<file path="config.mk">
export PLATFORM = asap7
export DESIGN_NAME = mult_arbiter_flat
export DESIGN_NICKNAME = d
export VERILOG_FILES = /design/src/rtl/mult_arbiter_if.sv /design/src/rtl/mult_arbiter.sv /design/src/flat_wrapper.sv
export SDC_FILE = /design/constraint.sdc
export NUM_CORES = 1
export LEC_CHECK = 0
export BUFFER_PORTS_ARGS = -buffer_cell BUFx4_ASAP7_75t_R
export CELL_PAD_IN_SITES_DETAIL_PLACEMENT = 1
export CELL_PAD_IN_SITES_GLOBAL_PLACEMENT = 1
export CORE_AREA = 1 1 6.2 10.3
export CORNER = WC
export DETAILED_ROUTE_END_ITERATION = 10
export DIE_AREA = 0 0 7.2 11.3
export PLACE_DENSITY_LB_ADDON = 0.1
export SLEW_MARGIN = 20
export SYNTH_ARGS = -nofsm -noshare
export SYNTH_HDL_FRONTEND = slang
export SYNTH_SLANG_ARGS = --single-unit
</file>
<file path="constraint.sdc">
# times in ps, capacitances in fF
create_clock -name clk -period 370 [get_ports clk]
set_input_delay 74 -clock clk [delete_from_list [all_inputs] [get_ports clk]]
set_output_delay 74 -clock clk [all_outputs]
set_load 1 [all_outputs]
</file>
<file path="src/rtl/mult_arbiter_if.sv">
// rtl/mult_arbiter_if.sv - requester and multiplier-side signal bundle for mult_arbiter
// slave is the arbiter's view; master is the view of the requesters and the multiplier.
interface mult_arbiter_if #(
  parameter int N = 4
);
  logic         req0;
  logic         req1;
  logic [N-1:0] a0;
  logic [N-1:0] b0;
  logic [N-1:0] a1;
  logic [N-1:0] b1;
  logic         ack0;
  logic         ack1;
  logic [N-1:0] result;
  logic         overflow;
  logic         zero;
  logic         negative;
  logic         owner;
  logic         busy;
  logic         mul_rst;
  logic [N-1:0] mul_a;
  logic [N-1:0] mul_b;
  logic [N-1:0] mul_result;
  logic         mul_overflow;
  logic         mul_zero;
  logic         mul_negative;

  modport slave (
    input  req0, req1, a0, b0, a1, b1,
    input  mul_result, mul_overflow, mul_zero, mul_negative,
    output ack0, ack1, result, overflow, zero, negative, owner, busy,
    output mul_rst, mul_a, mul_b
  );

  modport master (
    output req0, req1, a0, b0, a1, b1,
    output mul_result, mul_overflow, mul_zero, mul_negative,
    input  ack0, ack1, result, overflow, zero, negative, owner, busy,
    input  mul_rst, mul_a, mul_b
  );
endinterface

</file>
<file path="src/rtl/mult_arbiter.sv">
// rtl/mult_arbiter.sv - round-robin sharing of one sequential multiplier between two requesters
// Optional MULT_ARB_ZERO_BYPASS_EN: zero-operand requests complete without running the multiplier.
module mult_arbiter #(
  parameter int N       = 4,
  parameter int LATENCY = 5
) (
  input  logic            clk,
  input  logic            rst,
  mult_arbiter_if.slave   bus
);
  localparam int            CW       = (LATENCY > 1) ? $clog2(LATENCY) : 1;
  localparam logic [CW-1:0] CNT_LAST = CW'(LATENCY - 1);

  typedef enum logic [1:0] {IDLE, LOAD, RUN, DONE} state_t;

  state_t        state;
  state_t        state_next;
  logic          last_grant;
  logic          winner;
  logic [CW-1:0] cnt;
  logic          any_req;
  logic          grant;
  logic          bypass;
  logic [N-1:0]  grant_a;
  logic [N-1:0]  grant_b;

  assign any_req = bus.req0 | bus.req1;
  // On a tie the requester that did not win last time gets the multiplier.
  assign grant   = (bus.req0 & bus.req1) ? ~last_grant : bus.req1;
  assign grant_a = grant ? bus.a1 : bus.a0;
  assign grant_b = grant ? bus.b1 : bus.b0;

`ifdef MULT_ARB_ZERO_BYPASS_EN
  assign bypass = (grant_a == '0) || (grant_b == '0);
`else
  assign bypass = 1'b0;
`endif

  always_ff @(posedge clk or negedge rst) begin
    if (!rst) begin
      state <= IDLE;
    end else begin
      state <= state_next;
    end
  end

  always_comb begin
    state_next  = state;
    bus.busy    = 1'b1;
    bus.mul_rst = 1'b1;
    bus.ack0    = 1'b0;
    bus.ack1    = 1'b0;
    case (state)
      IDLE: begin
        bus.busy = 1'b0;
        if (any_req) begin
          state_next = bypass ? DONE : LOAD;
        end
      end
      LOAD: begin
        state_next = RUN;
      end
      RUN: begin
        bus.mul_rst = 1'b0;
        if (cnt == CNT_LAST) begin
          state_next = DONE;
        end
      end
      DONE: begin
        bus.ack0   = ~winner;
        bus.ack1   = winner;
        state_next = IDLE;
      end
      default: begin
        state_next = IDLE;
      end
    endcase
  end

  // Operands latch at grant; the visible result/flags/owner change only on completion.
  always_ff @(posedge clk or negedge rst) begin
    if (!rst) begin
      last_grant   <= 1'b1;
      winner       <= 1'b0;
      cnt          <= '0;
      bus.mul_a    <= '0;
      bus.mul_b    <= '0;
      bus.result   <= '0;
      bus.overflow <= 1'b0;
      bus.zero     <= 1'b0;
      bus.negative <= 1'b0;
      bus.owner    <= 1'b0;
    end else begin
      case (state)
        IDLE: begin
          if (any_req) begin
            last_grant <= grant;
            winner     <= grant;
            bus.mul_a  <= grant_a;
            bus.mul_b  <= grant_b;
            if (bypass) begin
              bus.result   <= '0;
              bus.overflow <= 1'b0;
              bus.zero     <= 1'b1;
              bus.negative <= 1'b0;
              bus.owner    <= grant;
            end
          end
        end
        LOAD: begin
          cnt <= '0;
        end
        RUN: begin
          cnt <= cnt + 1'b1;
          if (cnt == CNT_LAST) begin
            bus.result   <= bus.mul_result;
            bus.overflow <= bus.mul_overflow;
            bus.zero     <= bus.mul_zero;
            bus.negative <= bus.mul_negative;
            bus.owner    <= winner;
          end
        end
        default: begin
        end
      endcase
    end
  end
endmodule

</file>
<file path="src/flat_wrapper.sv">
// flat-port wrapper written by rule: the top's interface ports become plain ports
module mult_arbiter_flat 
#(
  parameter int N       = 4,
  parameter int LATENCY = 5
)
  (clk, rst, bus_req0, bus_req1, bus_a0, bus_b0, bus_a1, bus_b1, bus_mul_result, bus_mul_overflow, bus_mul_zero, bus_mul_negative, bus_ack0, bus_ack1, bus_result, bus_overflow, bus_zero, bus_negative, bus_owner, bus_busy, bus_mul_rst, bus_mul_a, bus_mul_b);
  mult_arbiter_if #(.N(N)) bus_i ();
  input  logic clk;
  input  logic rst;
  input wire logic [$bits(bus_i.req0)-1:0] bus_req0;
  input wire logic [$bits(bus_i.req1)-1:0] bus_req1;
  input wire logic [$bits(bus_i.a0)-1:0] bus_a0;
  input wire logic [$bits(bus_i.b0)-1:0] bus_b0;
  input wire logic [$bits(bus_i.a1)-1:0] bus_a1;
  input wire logic [$bits(bus_i.b1)-1:0] bus_b1;
  input wire logic [$bits(bus_i.mul_result)-1:0] bus_mul_result;
  input wire logic [$bits(bus_i.mul_overflow)-1:0] bus_mul_overflow;
  input wire logic [$bits(bus_i.mul_zero)-1:0] bus_mul_zero;
  input wire logic [$bits(bus_i.mul_negative)-1:0] bus_mul_negative;
  output wire logic [$bits(bus_i.ack0)-1:0] bus_ack0;
  output wire logic [$bits(bus_i.ack1)-1:0] bus_ack1;
  output wire logic [$bits(bus_i.result)-1:0] bus_result;
  output wire logic [$bits(bus_i.overflow)-1:0] bus_overflow;
  output wire logic [$bits(bus_i.zero)-1:0] bus_zero;
  output wire logic [$bits(bus_i.negative)-1:0] bus_negative;
  output wire logic [$bits(bus_i.owner)-1:0] bus_owner;
  output wire logic [$bits(bus_i.busy)-1:0] bus_busy;
  output wire logic [$bits(bus_i.mul_rst)-1:0] bus_mul_rst;
  output wire logic [$bits(bus_i.mul_a)-1:0] bus_mul_a;
  output wire logic [$bits(bus_i.mul_b)-1:0] bus_mul_b;
  assign bus_i.req0 = bus_req0;
  assign bus_i.req1 = bus_req1;
  assign bus_i.a0 = bus_a0;
  assign bus_i.b0 = bus_b0;
  assign bus_i.a1 = bus_a1;
  assign bus_i.b1 = bus_b1;
  assign bus_i.mul_result = bus_mul_result;
  assign bus_i.mul_overflow = bus_mul_overflow;
  assign bus_i.mul_zero = bus_mul_zero;
  assign bus_i.mul_negative = bus_mul_negative;
  assign bus_ack0 = bus_i.ack0;
  assign bus_ack1 = bus_i.ack1;
  assign bus_result = bus_i.result;
  assign bus_overflow = bus_i.overflow;
  assign bus_zero = bus_i.zero;
  assign bus_negative = bus_i.negative;
  assign bus_owner = bus_i.owner;
  assign bus_busy = bus_i.busy;
  assign bus_mul_rst = bus_i.mul_rst;
  assign bus_mul_a = bus_i.mul_a;
  assign bus_mul_b = bus_i.mul_b;
  mult_arbiter #(.N(N), .LATENCY(LATENCY)) u_core (.clk(clk), .rst(rst), .bus(bus_i));
endmodule
</file>
==> results by group, run 1 <==
Route
  • Via count: 1367
  • Avg WL per Cell: 1.43 um
  • Drt pass-1 iters: 3
  • WL final: 392 um
  • First DRT Iteration DRCs: 9
  • Post-route ant nets: 0
  • Drt drc: 0
  • Avg Vias per Cell: 4.97

Logic synthesis
  • Post-synth top cells: 24 x INVx1, 23 x DFFASRHQNx1, 18 x NAND2x1
  • Seq/Total Area, Yosys: 0.479
  • Ranking of synthesized cells by area: DFFASRHQNx1 48%, NAND2x1 8.7%, AOI22x1 6.4%, INVx1 5.8%, AOI21x1 5.1%
  • Netlist cell types: 21
  • Syn Area/Cell: 0.146 sq um
  • Synth top area share: 0.479
  • Synth Register Bits: 23
  • Synthesized cell area: 18.2 sq um
  • Cells after Synth: 125
  • Synth area leader: DFFASRHQNx1
  • Count leader, synth: INVx1
  • Yosys Warn Count: 1
  • Synth async-reset ratio: 1.00
  • Synth Flop Type: DFFASRHQNx1

Timing
  • Worst-Margin Slew: 137 ps
  • Max-Slew Margin vs Limit: 0.571
  • Final Cycle Share: 1.05
  • FMAX: 2580 MHz
  • Final min period: 387 ps
  • Fin Hold WS: 23.8 ps
  • Endpoints failing setup: 12
  • Fin Clk Skew: 5.36 ps
  • Final count of pins violating max slew: 0
  • Hold Fails Final Rpt: 0
  • Worst Setup Slack, final: -17.3 ps
  • Unrepaired setup endpoints after global routing: true

Worst setup path
  • CP Launch Type: flop
  • Worst R2R End: u_core.bus.zero
  • Reg2Reg Launch Point: u_core.state[1]
  • Worst Setup End Kind: output pin
  • Worst-path fanout max: 3
  • CP startpoint: u_core.state[1]
  • FF-to-FF path depth: 6
  • Internal reg-to-reg setup slack: -10 ps
  • Critical setup path kind: flop to output pin
  • Worst Setup EP: bus_ack1
  • CP required: 296 ps
  • CP Data Arrival Time: 313 ps

Placement
  • Final HPWL DP: 313 um
  • Placed instance area: 25.0 sq um
  • Final GP Congestion: 0.508
  • Port Buffer Count: 46

Cells and area
  • Syn-to-layout area delta: 48.2%
  • Ant diodes: 0
  • Total Nets Final: 235
  • Final Cell Area: 27.0 sq um
  • Share of layout cells above drive strength 1: 0.430

Clock network
  • Clock latency on the worst-skew pair: 72 ps
  • Clk buf depth: 2
  • H-Tree Depth: 1
  • CTS tree: done
  • Clock slew at reported path FFs: 60 ps
  • Inserted Clock Buffers: 3
  • Sink Count: 23
  • Root buffer cell: BUFx2

GRT
  • Grt ovf: 0
  • Largest net degree at the start of global routing: 24
  • Gr usage total: 0.0608
  • First-pass GRT wire length: 634 um
  • Vias in the first global route: 1507

Run status
  • Status: finished, violations left
  • Failing checks: setup timing

Floorplanning
  • # IOs: 47
  • Die W: 7.20 um
  • CORE AREA: 47.1 sq um
  • Initial Util: 0.386
  • DIE AREA: 81.4 sq um
  • Cell Rows: 34
  • Die Y-Extent: 11.3 um

Power
  • Leakage: 257 nW
  • Worst IR drop on VDD: 5.30 mV
  • Tot Pwr: 363 uW
  • Pwr dens: 13500 nW/um^2

Job
  • Max Cap Violations: 0

Worst hold path
  • Worst hold path class: primary input to asynchronous set/reset pin
[critical path, cell delays in order (launching register included)]
cell and delay (ps):
DFFASRHQNx1 112, BUFx3 42, OR3x1 45, INVx1 17, BUFx4f 26
[cell usage in the layout, fill, tap and decap left out, drive strengths merged]
cell type  netlist  layout
INV             26      26
AOI21            8       8
OA21             9       9
OAI21            1       1
AO32             4       4
NAND2           20      20
DFFASRHQN       23      23
XOR2             1       1
OR3              2       2
TIEHI            1      23
AOI22            8       8
BUF             12      72
AND3             3       3
OR5              1       1
AO21             4       4
XNOR2            1       1
OR4              1       1
[power by group]
group | leakage (nW) | total [mW] | switching, mW | internal [mW]
Sequential | 57.6 | 0.125 | 0.0222 | 0.103
Clock | 7.07 | 0.0333 | 0.0178 | 0.0155
Combinational | 192 | 0.205 | 0.0844 | 0.120
[cell families (layout without fill, tap and decap cells)]
kind of cell    Yosys count  count (layout)  synth area share
compound gates           34              34             0.217
buf+inv                  38              98             0.145
flops                    23              23             0.479
xor+xnor                  2               2            0.0176
simple gates             27              27             0.139
other cells               1              23           0.00240
[metrics by stage]
stage	setup TNS (ps)	instances	utilization	worst slack (ps)
5_1_grt	-251	275	0.572	-31.6
4_1_cts	-155	264	0.553	-21.3
6_report	-115	275	0.572	-17.3
2_1_floorplan	0	147	-	20.9
3_3_place_gp	0	255	0.531	27.6
3_5_place_dp	0	255	0.531	23.9
[layer usage]
layer	share of wire	GRT usage	wire, um
M4	0.074	0.0215	29
M6	0	0	0
M2	0.30	0.0928	116
M5	0.056	0.0231	22
M7	0	0	0
M3	0.57	0.153	224
[repair_timing]
| item | 4_1_cts | 5_1_grt |
|---|---|---|
| hold buffers | 0 | 1 |
| pin swaps | 1 | 1 |
| setup buffers | 5 | 10 |
| resized for setup | 9 | 3 |
| endpoints found under the setup margin | 4 | 15 |
| endpoints found under the hold margin | 0 | 18 |
[how the worst min path moves through the flow]
stage / startpoint / endpoint / cells after the start
floorplan: rst / u_core.last_grant / 0
global placement: u_core.bus.mul_a[0] / u_core.bus.mul_a[0] / 1
detailed placement: u_core.bus.mul_a[0] / u_core.bus.mul_a[0] / 1
CTS: rst / u_core.winner / 1
global route: rst / u_core.bus.result[0] / 2
finish: rst / u_core.cnt[2] / 2
[flip-flops by register name (all words and copies together) (netlist names)]
signal / flops
u_core.bus.mul_a: 4
u_core.bus.result: 4
u_core.bus.zero: 1
u_core.bus.owner: 1
u_core.state: 2
u_core.bus.negative: 1
u_core.cnt: 3
u_core.bus.overflow: 1
u_core.last_grant: 1
u_core.bus.mul_b: 4
u_core.winner: 1
[layout make-up]
class	instances	area [sq um]
flip-flops and latches	23	8.72
well taps	68	1.98
inverters	26	1.20
multi-input cells	63	6.85
repair buffers	68	6.78
clock buffers	4	0.423
fillers	366	20.1
tie cells	23	1.01
Note: power is estimated with default switching activity, not from simulation.
==> run 2, diff against run 1 <==
--- a/config.mk
+++ b/config.mk
@@ -8,10 +8,10 @@
 export BUFFER_PORTS_ARGS = -buffer_cell BUFx4_ASAP7_75t_R
 export CELL_PAD_IN_SITES_DETAIL_PLACEMENT = 1
 export CELL_PAD_IN_SITES_GLOBAL_PLACEMENT = 1
-export CORE_AREA = 1 1 6.2 10.3
+export CORE_AREA = 1 1 7 11.7
 export CORNER = WC
 export DETAILED_ROUTE_END_ITERATION = 10
-export DIE_AREA = 0 0 7.2 11.3
+export DIE_AREA = 0 0 8 12.7
 export PLACE_DENSITY_LB_ADDON = 0.1
 export SLEW_MARGIN = 20
 export SYNTH_ARGS = -nofsm -noshare
==> results by group, run 2 (same netlist as run 1, synthesis figures left out) <==
Route
  • Drt drc: 0
  • Avg WL per Cell: 1.40 um
  • Post-route ant nets: 0
  • Avg Vias per Cell: 4.67
  • WL final: 404 um
  • First DRT Iteration DRCs: 32
  • Via count: 1346
  • Drt pass-1 iters: 3

Timing
  • Final Cycle Share: 1.05
  • Worst Setup Slack, final: -19.5 ps
  • Final min period: 389 ps
  • Max-Slew Margin vs Limit: 0.548
  • FMAX: 2570 MHz
  • Worst-Margin Slew: 145 ps
  • Endpoints failing setup: 13
  • Unrepaired setup endpoints after global routing: true
  • Hold Fails Final Rpt: 0
  • Fin Hold WS: 22.1 ps
  • Fin Clk Skew: 6.96 ps
  • Final count of pins violating max slew: 0

Cells and area
  • Fillcell total: 423
  • Most common cell after layout, fill and taps aside: BUFx4
  • Total Nets Final: 238
  • Final Cell Area: 27.6 sq um
  • Final core occ: 0.442
  • Most frequent cells in the layout: 43 x BUFx4, 23 x INVx1, 23 x DFFASRHQNx1, 23 x TIEHIx1, 15 x BUFx2
  • Largest registers: u_core.bus.mul_a x4, u_core.bus.mul_b x4, u_core.bus.result x4
  • Reg area: 8.72 sq um
  • Ant diodes: 0
  • Syn-to-layout area delta: 51.9%
  • Footprint of the multi-input gates: 7.14 sq um
  • Layout Cells excl Fill: 288
  • Share of layout cells above drive strength 1: 0.462

Clock network
  • Clock slew at reported path FFs: 65 ps
  • CTS tree: done
  • Sink Count: 23
  • Clock latency on the worst-skew pair: 73 ps
  • Clk buf depth: 2
  • Inserted Clock Buffers: 3
  • Root buffer cell: BUFx2
  • H-Tree Depth: 1

Run status
  • Status: finished, violations left
  • Failing checks: setup timing

Power
  • Worst IR drop on VDD: 1.84 mV
  • Psw: 128 uW
  • Cell Int Power: 235 uW
  • Pwr dens: 13200 nW/um^2
  • Sequential Power Share: 0.353
  • Sw Ratio: 0.353
  • Leakage: 261 nW
  • Clk pwr share: 0.072
  • Comb pwr share: 0.575

Worst setup path
  • CP Data Arrival Time: 438 ps
  • FF-to-FF path depth: 7
  • CP required: 419 ps
  • CP Launch Type: flop
  • Internal reg-to-reg setup slack: -19 ps
  • Worst Setup End Kind: flop
  • Worst R2R End: u_core.bus.result[0]
  • Reg2Reg Launch Point: u_core.state[0]
  • Critical setup path kind: flop to flop
  • Worst-path fanout max: 8

GRT
  • Largest net degree at the start of global routing: 24
  • Grt ovf: 0
  • Vias in the first global route: 1475
  • Gr usage total: 0.0498
  • First-pass GRT wire length: 664 um

Floorplanning
  • Cell Rows: 39
  • # IOs: 47
  • Die W: 8 um
  • Die Y-Extent: 12.7 um
  • Initial Util: 0.291
  • CORE AREA: 62.5 sq um
  • DIE AREA: 102 sq um

Placement
  • Final GP Congestion: 0.498
  • Port Buffer Count: 46
  • Final HPWL DP: 318 um
  • Dpl cells: 265
  • Placed instance area: 25.3 sq um

Job
  • Max Cap Violations: 0

Worst hold path
  • Worst hold path class: primary input to asynchronous set/reset pin
run 2: power groups by stage:
| stage | Clock (mW) | Sequential (mW) | Combinational [mW] |
|---|---|---|---|
| 6_report | 0.0263 | 0.128 | 0.209 |
| 4_1_cts | 0.0273 | 0.127 | 0.194 |
| 3_5_place_dp | 0 | 0.128 | 0.180 |
| 5_1_grt | 0.0293 | 0.131 | 0.221 |
| 3_3_place_gp | 0 | 0.127 | 0.177 |
| 2_1_floorplan | 0 | 0.125 | 0.131 |
run 2: worst max-delay path: stages (launching register included):
cell         delay (ps)
DFFASRHQNx1         107
BUFx3                35
INVx2                10
BUFx3                26
OR5x1                84
BUFx6f               46
NAND2x1              20
OA21x2               34
run 2: worst max path at each step:
stage	from	end	slack (ps)
3_5_place_dp	u_core.state[1]	u_core.bus.mul_a[0]	24
6_report	u_core.state[0]	u_core.bus.result[0]	-19
3_3_place_gp	u_core.state[1]	u_core.bus.mul_b[3]	27
5_1_grt	u_core.state[0]	bus_ack1	-32
2_1_floorplan	u_core.state[0]	u_core.bus.result[2]	21
4_1_cts	u_core.state[0]	bus_ack1	-19
run 2: metrics by stage:
| stage | worst slack (ps) | setup TNS, ps | total power [mW] |
|---|---|---|---|
| CTS | -19.1 | -91.5 | 0.348 |
| detailed placement | 24.4 | 0 | 0.308 |
| finish | -19.5 | -159 | 0.364 |
| global route | -31.6 | -299 | 0.382 |
| floorplan | 20.9 | 0 | 0.256 |
| global placement | 26.8 | 0 | 0.304 |
run 2: timing repair:
item,4_1_cts,5_1_grt
setup endpoints to repair,4,14
resized for setup,9,8
pin swaps,2,0
cloned,0,1
endpoints found under the hold margin,13,0
setup buffers,7,10
hold buffers,1,0
run 2: metal layers:
metal / wire length [um] / track usage / up-vias
M7: 0 / 0 / -
M6: 0 / 0 / 0
M5: 18 / 0.0210 / 0
M4: 28 / 0.0203 / 19
M3: 224 / 0.111 / 58
M2: 131 / 0.0895 / 727
M1: - / - / 542
run 2: layout make-up:
type                            instances  area share
Sequential cell                        23       0.315
Multi-Input combinational cell         63       0.258
Timing Repair Buffer                   71       0.254
Tap cell                               78      0.0823
Inverter                               26      0.0427
Tie cell                               23      0.0364
Clock buffer                            3     0.00791
Clock inverter                          1     0.00316
==> run 3, diff against run 2 <==
--- a/config.mk
+++ b/config.mk
@@ -5,7 +5,7 @@
 export SDC_FILE = /design/constraint.sdc
 export NUM_CORES = 1
 export LEC_CHECK = 0
-export BUFFER_PORTS_ARGS = -buffer_cell BUFx4_ASAP7_75t_R
+export BUFFER_PORTS_ARGS = -buffer_cell BUFx2_ASAP7_75t_R
 export CELL_PAD_IN_SITES_DETAIL_PLACEMENT = 1
 export CELL_PAD_IN_SITES_GLOBAL_PLACEMENT = 1
 export CORE_AREA = 1 1 7 11.7
==> results by group, run 3 (same netlist as run 1, synthesis figures left out) <==
Run status
  • Status: finished, violations left
  • Failing checks: setup timing

Power
  • Tot Pwr: 354 uW
  • Pwr dens: 13400 nW/um^2
  • Worst IR drop on VDD: 2.80 mV
  • Leakage: 233 nW

Clock network
  • H-Tree Depth: 1
  • Clock latency on the worst-skew pair: 73 ps
  • Clk buf depth: 2
  • Inserted Clock Buffers: 3
  • Clock slew at reported path FFs: 63 ps
  • CTS tree: done
  • Sink Count: 23
  • Root buffer cell: BUFx2

Worst setup path
  • Worst path slowest cell: DFFASRHQNx1
  • Crit-path cells: BUFx3 -> BUFx6f -> OR5x1 -> BUFx3 -> NAND2x1 -> OA21x2
  • CP Launch Type: flop
  • CP required: 420 ps
  • CP Data Arrival Time: 436 ps
  • Cell family with most CP delay: buffers and inverters
  • Critical setup path kind: flop to flop
  • CP bufs+invs: 3
  • Most frequent cell on the critical path: BUFx3
  • Worst-path fanout max: 4
  • Worst Setup End Kind: flop
  • Worst path max stage delay: 107 ps

GRT
  • Gr usage total: 0.0498
  • Largest net degree at the start of global routing: 24
  • Vias in the first global route: 1388
  • First-pass GRT wire length: 636 um
  • Grt ovf: 0

Placement
  • Final GP Congestion: 0.496
  • Placed instance area: 24.0 sq um
  • Final HPWL DP: 320 um
  • Setup WS pre-CTS: 25.0 ps
  • Port Buffer Count: 46

Timing
  • Fin Clk Skew: 6.42 ps
  • Max-Slew Margin vs Limit: 0.507
  • Worst-Margin Slew: 158 ps
  • Worst Setup Slack, final: -16.9 ps
  • Endpoints failing setup: 13
  • Hold Fails Final Rpt: 0
  • Final min period: 387 ps
  • FMAX: 2580 MHz
  • Final Cycle Share: 1.05
  • Final count of pins violating max slew: 0
  • Setup TNS: -133 ps
  • Unrepaired setup endpoints after global routing: true

Floorplanning
  • Cell Rows: 39
  • Die W: 8 um
  • CORE AREA: 62.5 sq um
  • Initial Util: 0.291
  • # IOs: 47
  • DIE AREA: 102 sq um
  • Die Y-Extent: 12.7 um

Cells and area
  • Most common cell after layout, fill and taps aside: BUFx2
  • Most frequent cells in the layout: 57 x BUFx2, 23 x INVx1, 23 x DFFASRHQNx1, 23 x TIEHIx1, 14 x NAND2x1
  • Largest registers: u_core.bus.mul_a x4, u_core.bus.mul_b x4, u_core.bus.result x4
  • Fillcell total: 436
  • Final Cell Area: 26.4 sq um
  • Total Nets Final: 238
  • Share of layout cells above drive strength 1: 0.452
  • Reg area: 8.72 sq um
  • Footprint of the multi-input gates: 7.03 sq um
  • Syn-to-layout area delta: 44.9%
  • Ant diodes: 0

Route
  • Via count: 1346
  • M2 Wirelength: 130 um
  • First DRT Iteration DRCs: 14
  • M3 wire length: 219 um
  • DR WL M4: 33 um
  • Drt pass-1 iters: 2
  • Drt drc: 0
  • Post-route ant nets: 0
  • WL final: 410 um
  • Avg WL per Cell: 1.42 um
  • Avg Vias per Cell: 4.67

Worst hold path
  • Worst hold path class: primary input to asynchronous set/reset pin

Job
  • Max Cap Violations: 0
==> run 3: worst register-to-register path, delay by kind of cell, from the launching register on <==
| family | cells | stage delay (ps) |
|---|---|---|
| buffers and inverters | 3 | 113 |
| AO/OA/AOI/OAI | 1 | 35 |
| AND/OR/NAND/NOR | 2 | 109 |
| flip-flops | 1 | 107 |
==> run 3: layout make-up <==
type,instances,area share
Tie cell,23,0.0382
Inverter,26,0.0465
Sequential cell,23,0.331
Multi-Input combinational cell,63,0.267
Tap cell,78,0.0863
Clock buffer,4,0.0160
Timing Repair Buffer,71,0.216
==> run 3: what timing repair did <==
item	CTS	global route
endpoints found under the setup margin	4	19
hold endpoints to repair	0	0
hold buffers	0	0
setup buffers	7	10
resized for setup	9	11
gates cloned	0	2
pin swaps	1	3
==> run 3: routing by layer <==
| layer | up-vias | track usage | part of all wire |
|---|---|---|---|
| M1 | 542 | - | - |
| M2 | 718 | 0.0875 | 0.32 |
| M7 | - | 0 | 0 |
| M6 | 0 | 0 | 0 |
| M5 | 0 | 0.0284 | 0.061 |
| M4 | 21 | 0.0215 | 0.080 |
| M3 | 65 | 0.107 | 0.53 |
==> run 3: power by group <==
group,total [mW],switching (mW),internal (mW)
logic,0.193,0.0850,0.108
clock network,0.0335,0.0180,0.0155
registers,0.127,0.0239,0.103
==> run 3: final timing paths <==
check                                    startpoint                   end  slack, ps  cells after the start
min in group clk                       bus_mul_zero       u_core.bus.zero         22                      2
worst max-delay path                u_core.state[1]  u_core.bus.result[3]        -17                      6
max in group asynchronous                       rst     u_core.last_grant        274                      1
worst min register to register  u_core.bus.mul_b[2]   u_core.bus.mul_b[2]         82                      1
worst min-delay path                            rst       u_core.bus.zero         13                      1
worst max register to register      u_core.state[1]  u_core.bus.result[3]        -17                      6
==> run 3: per-stage QoR <==
stage,instances,utilization,hold slack (ps)
2_1_floorplan,147,-,31.2
3_3_place_gp,265,0.383,83.9
3_5_place_dp,265,0.383,83.8
4_1_cts,276,0.401,14.8
5_1_grt,288,0.421,11.4
6_report,288,0.421,12.6
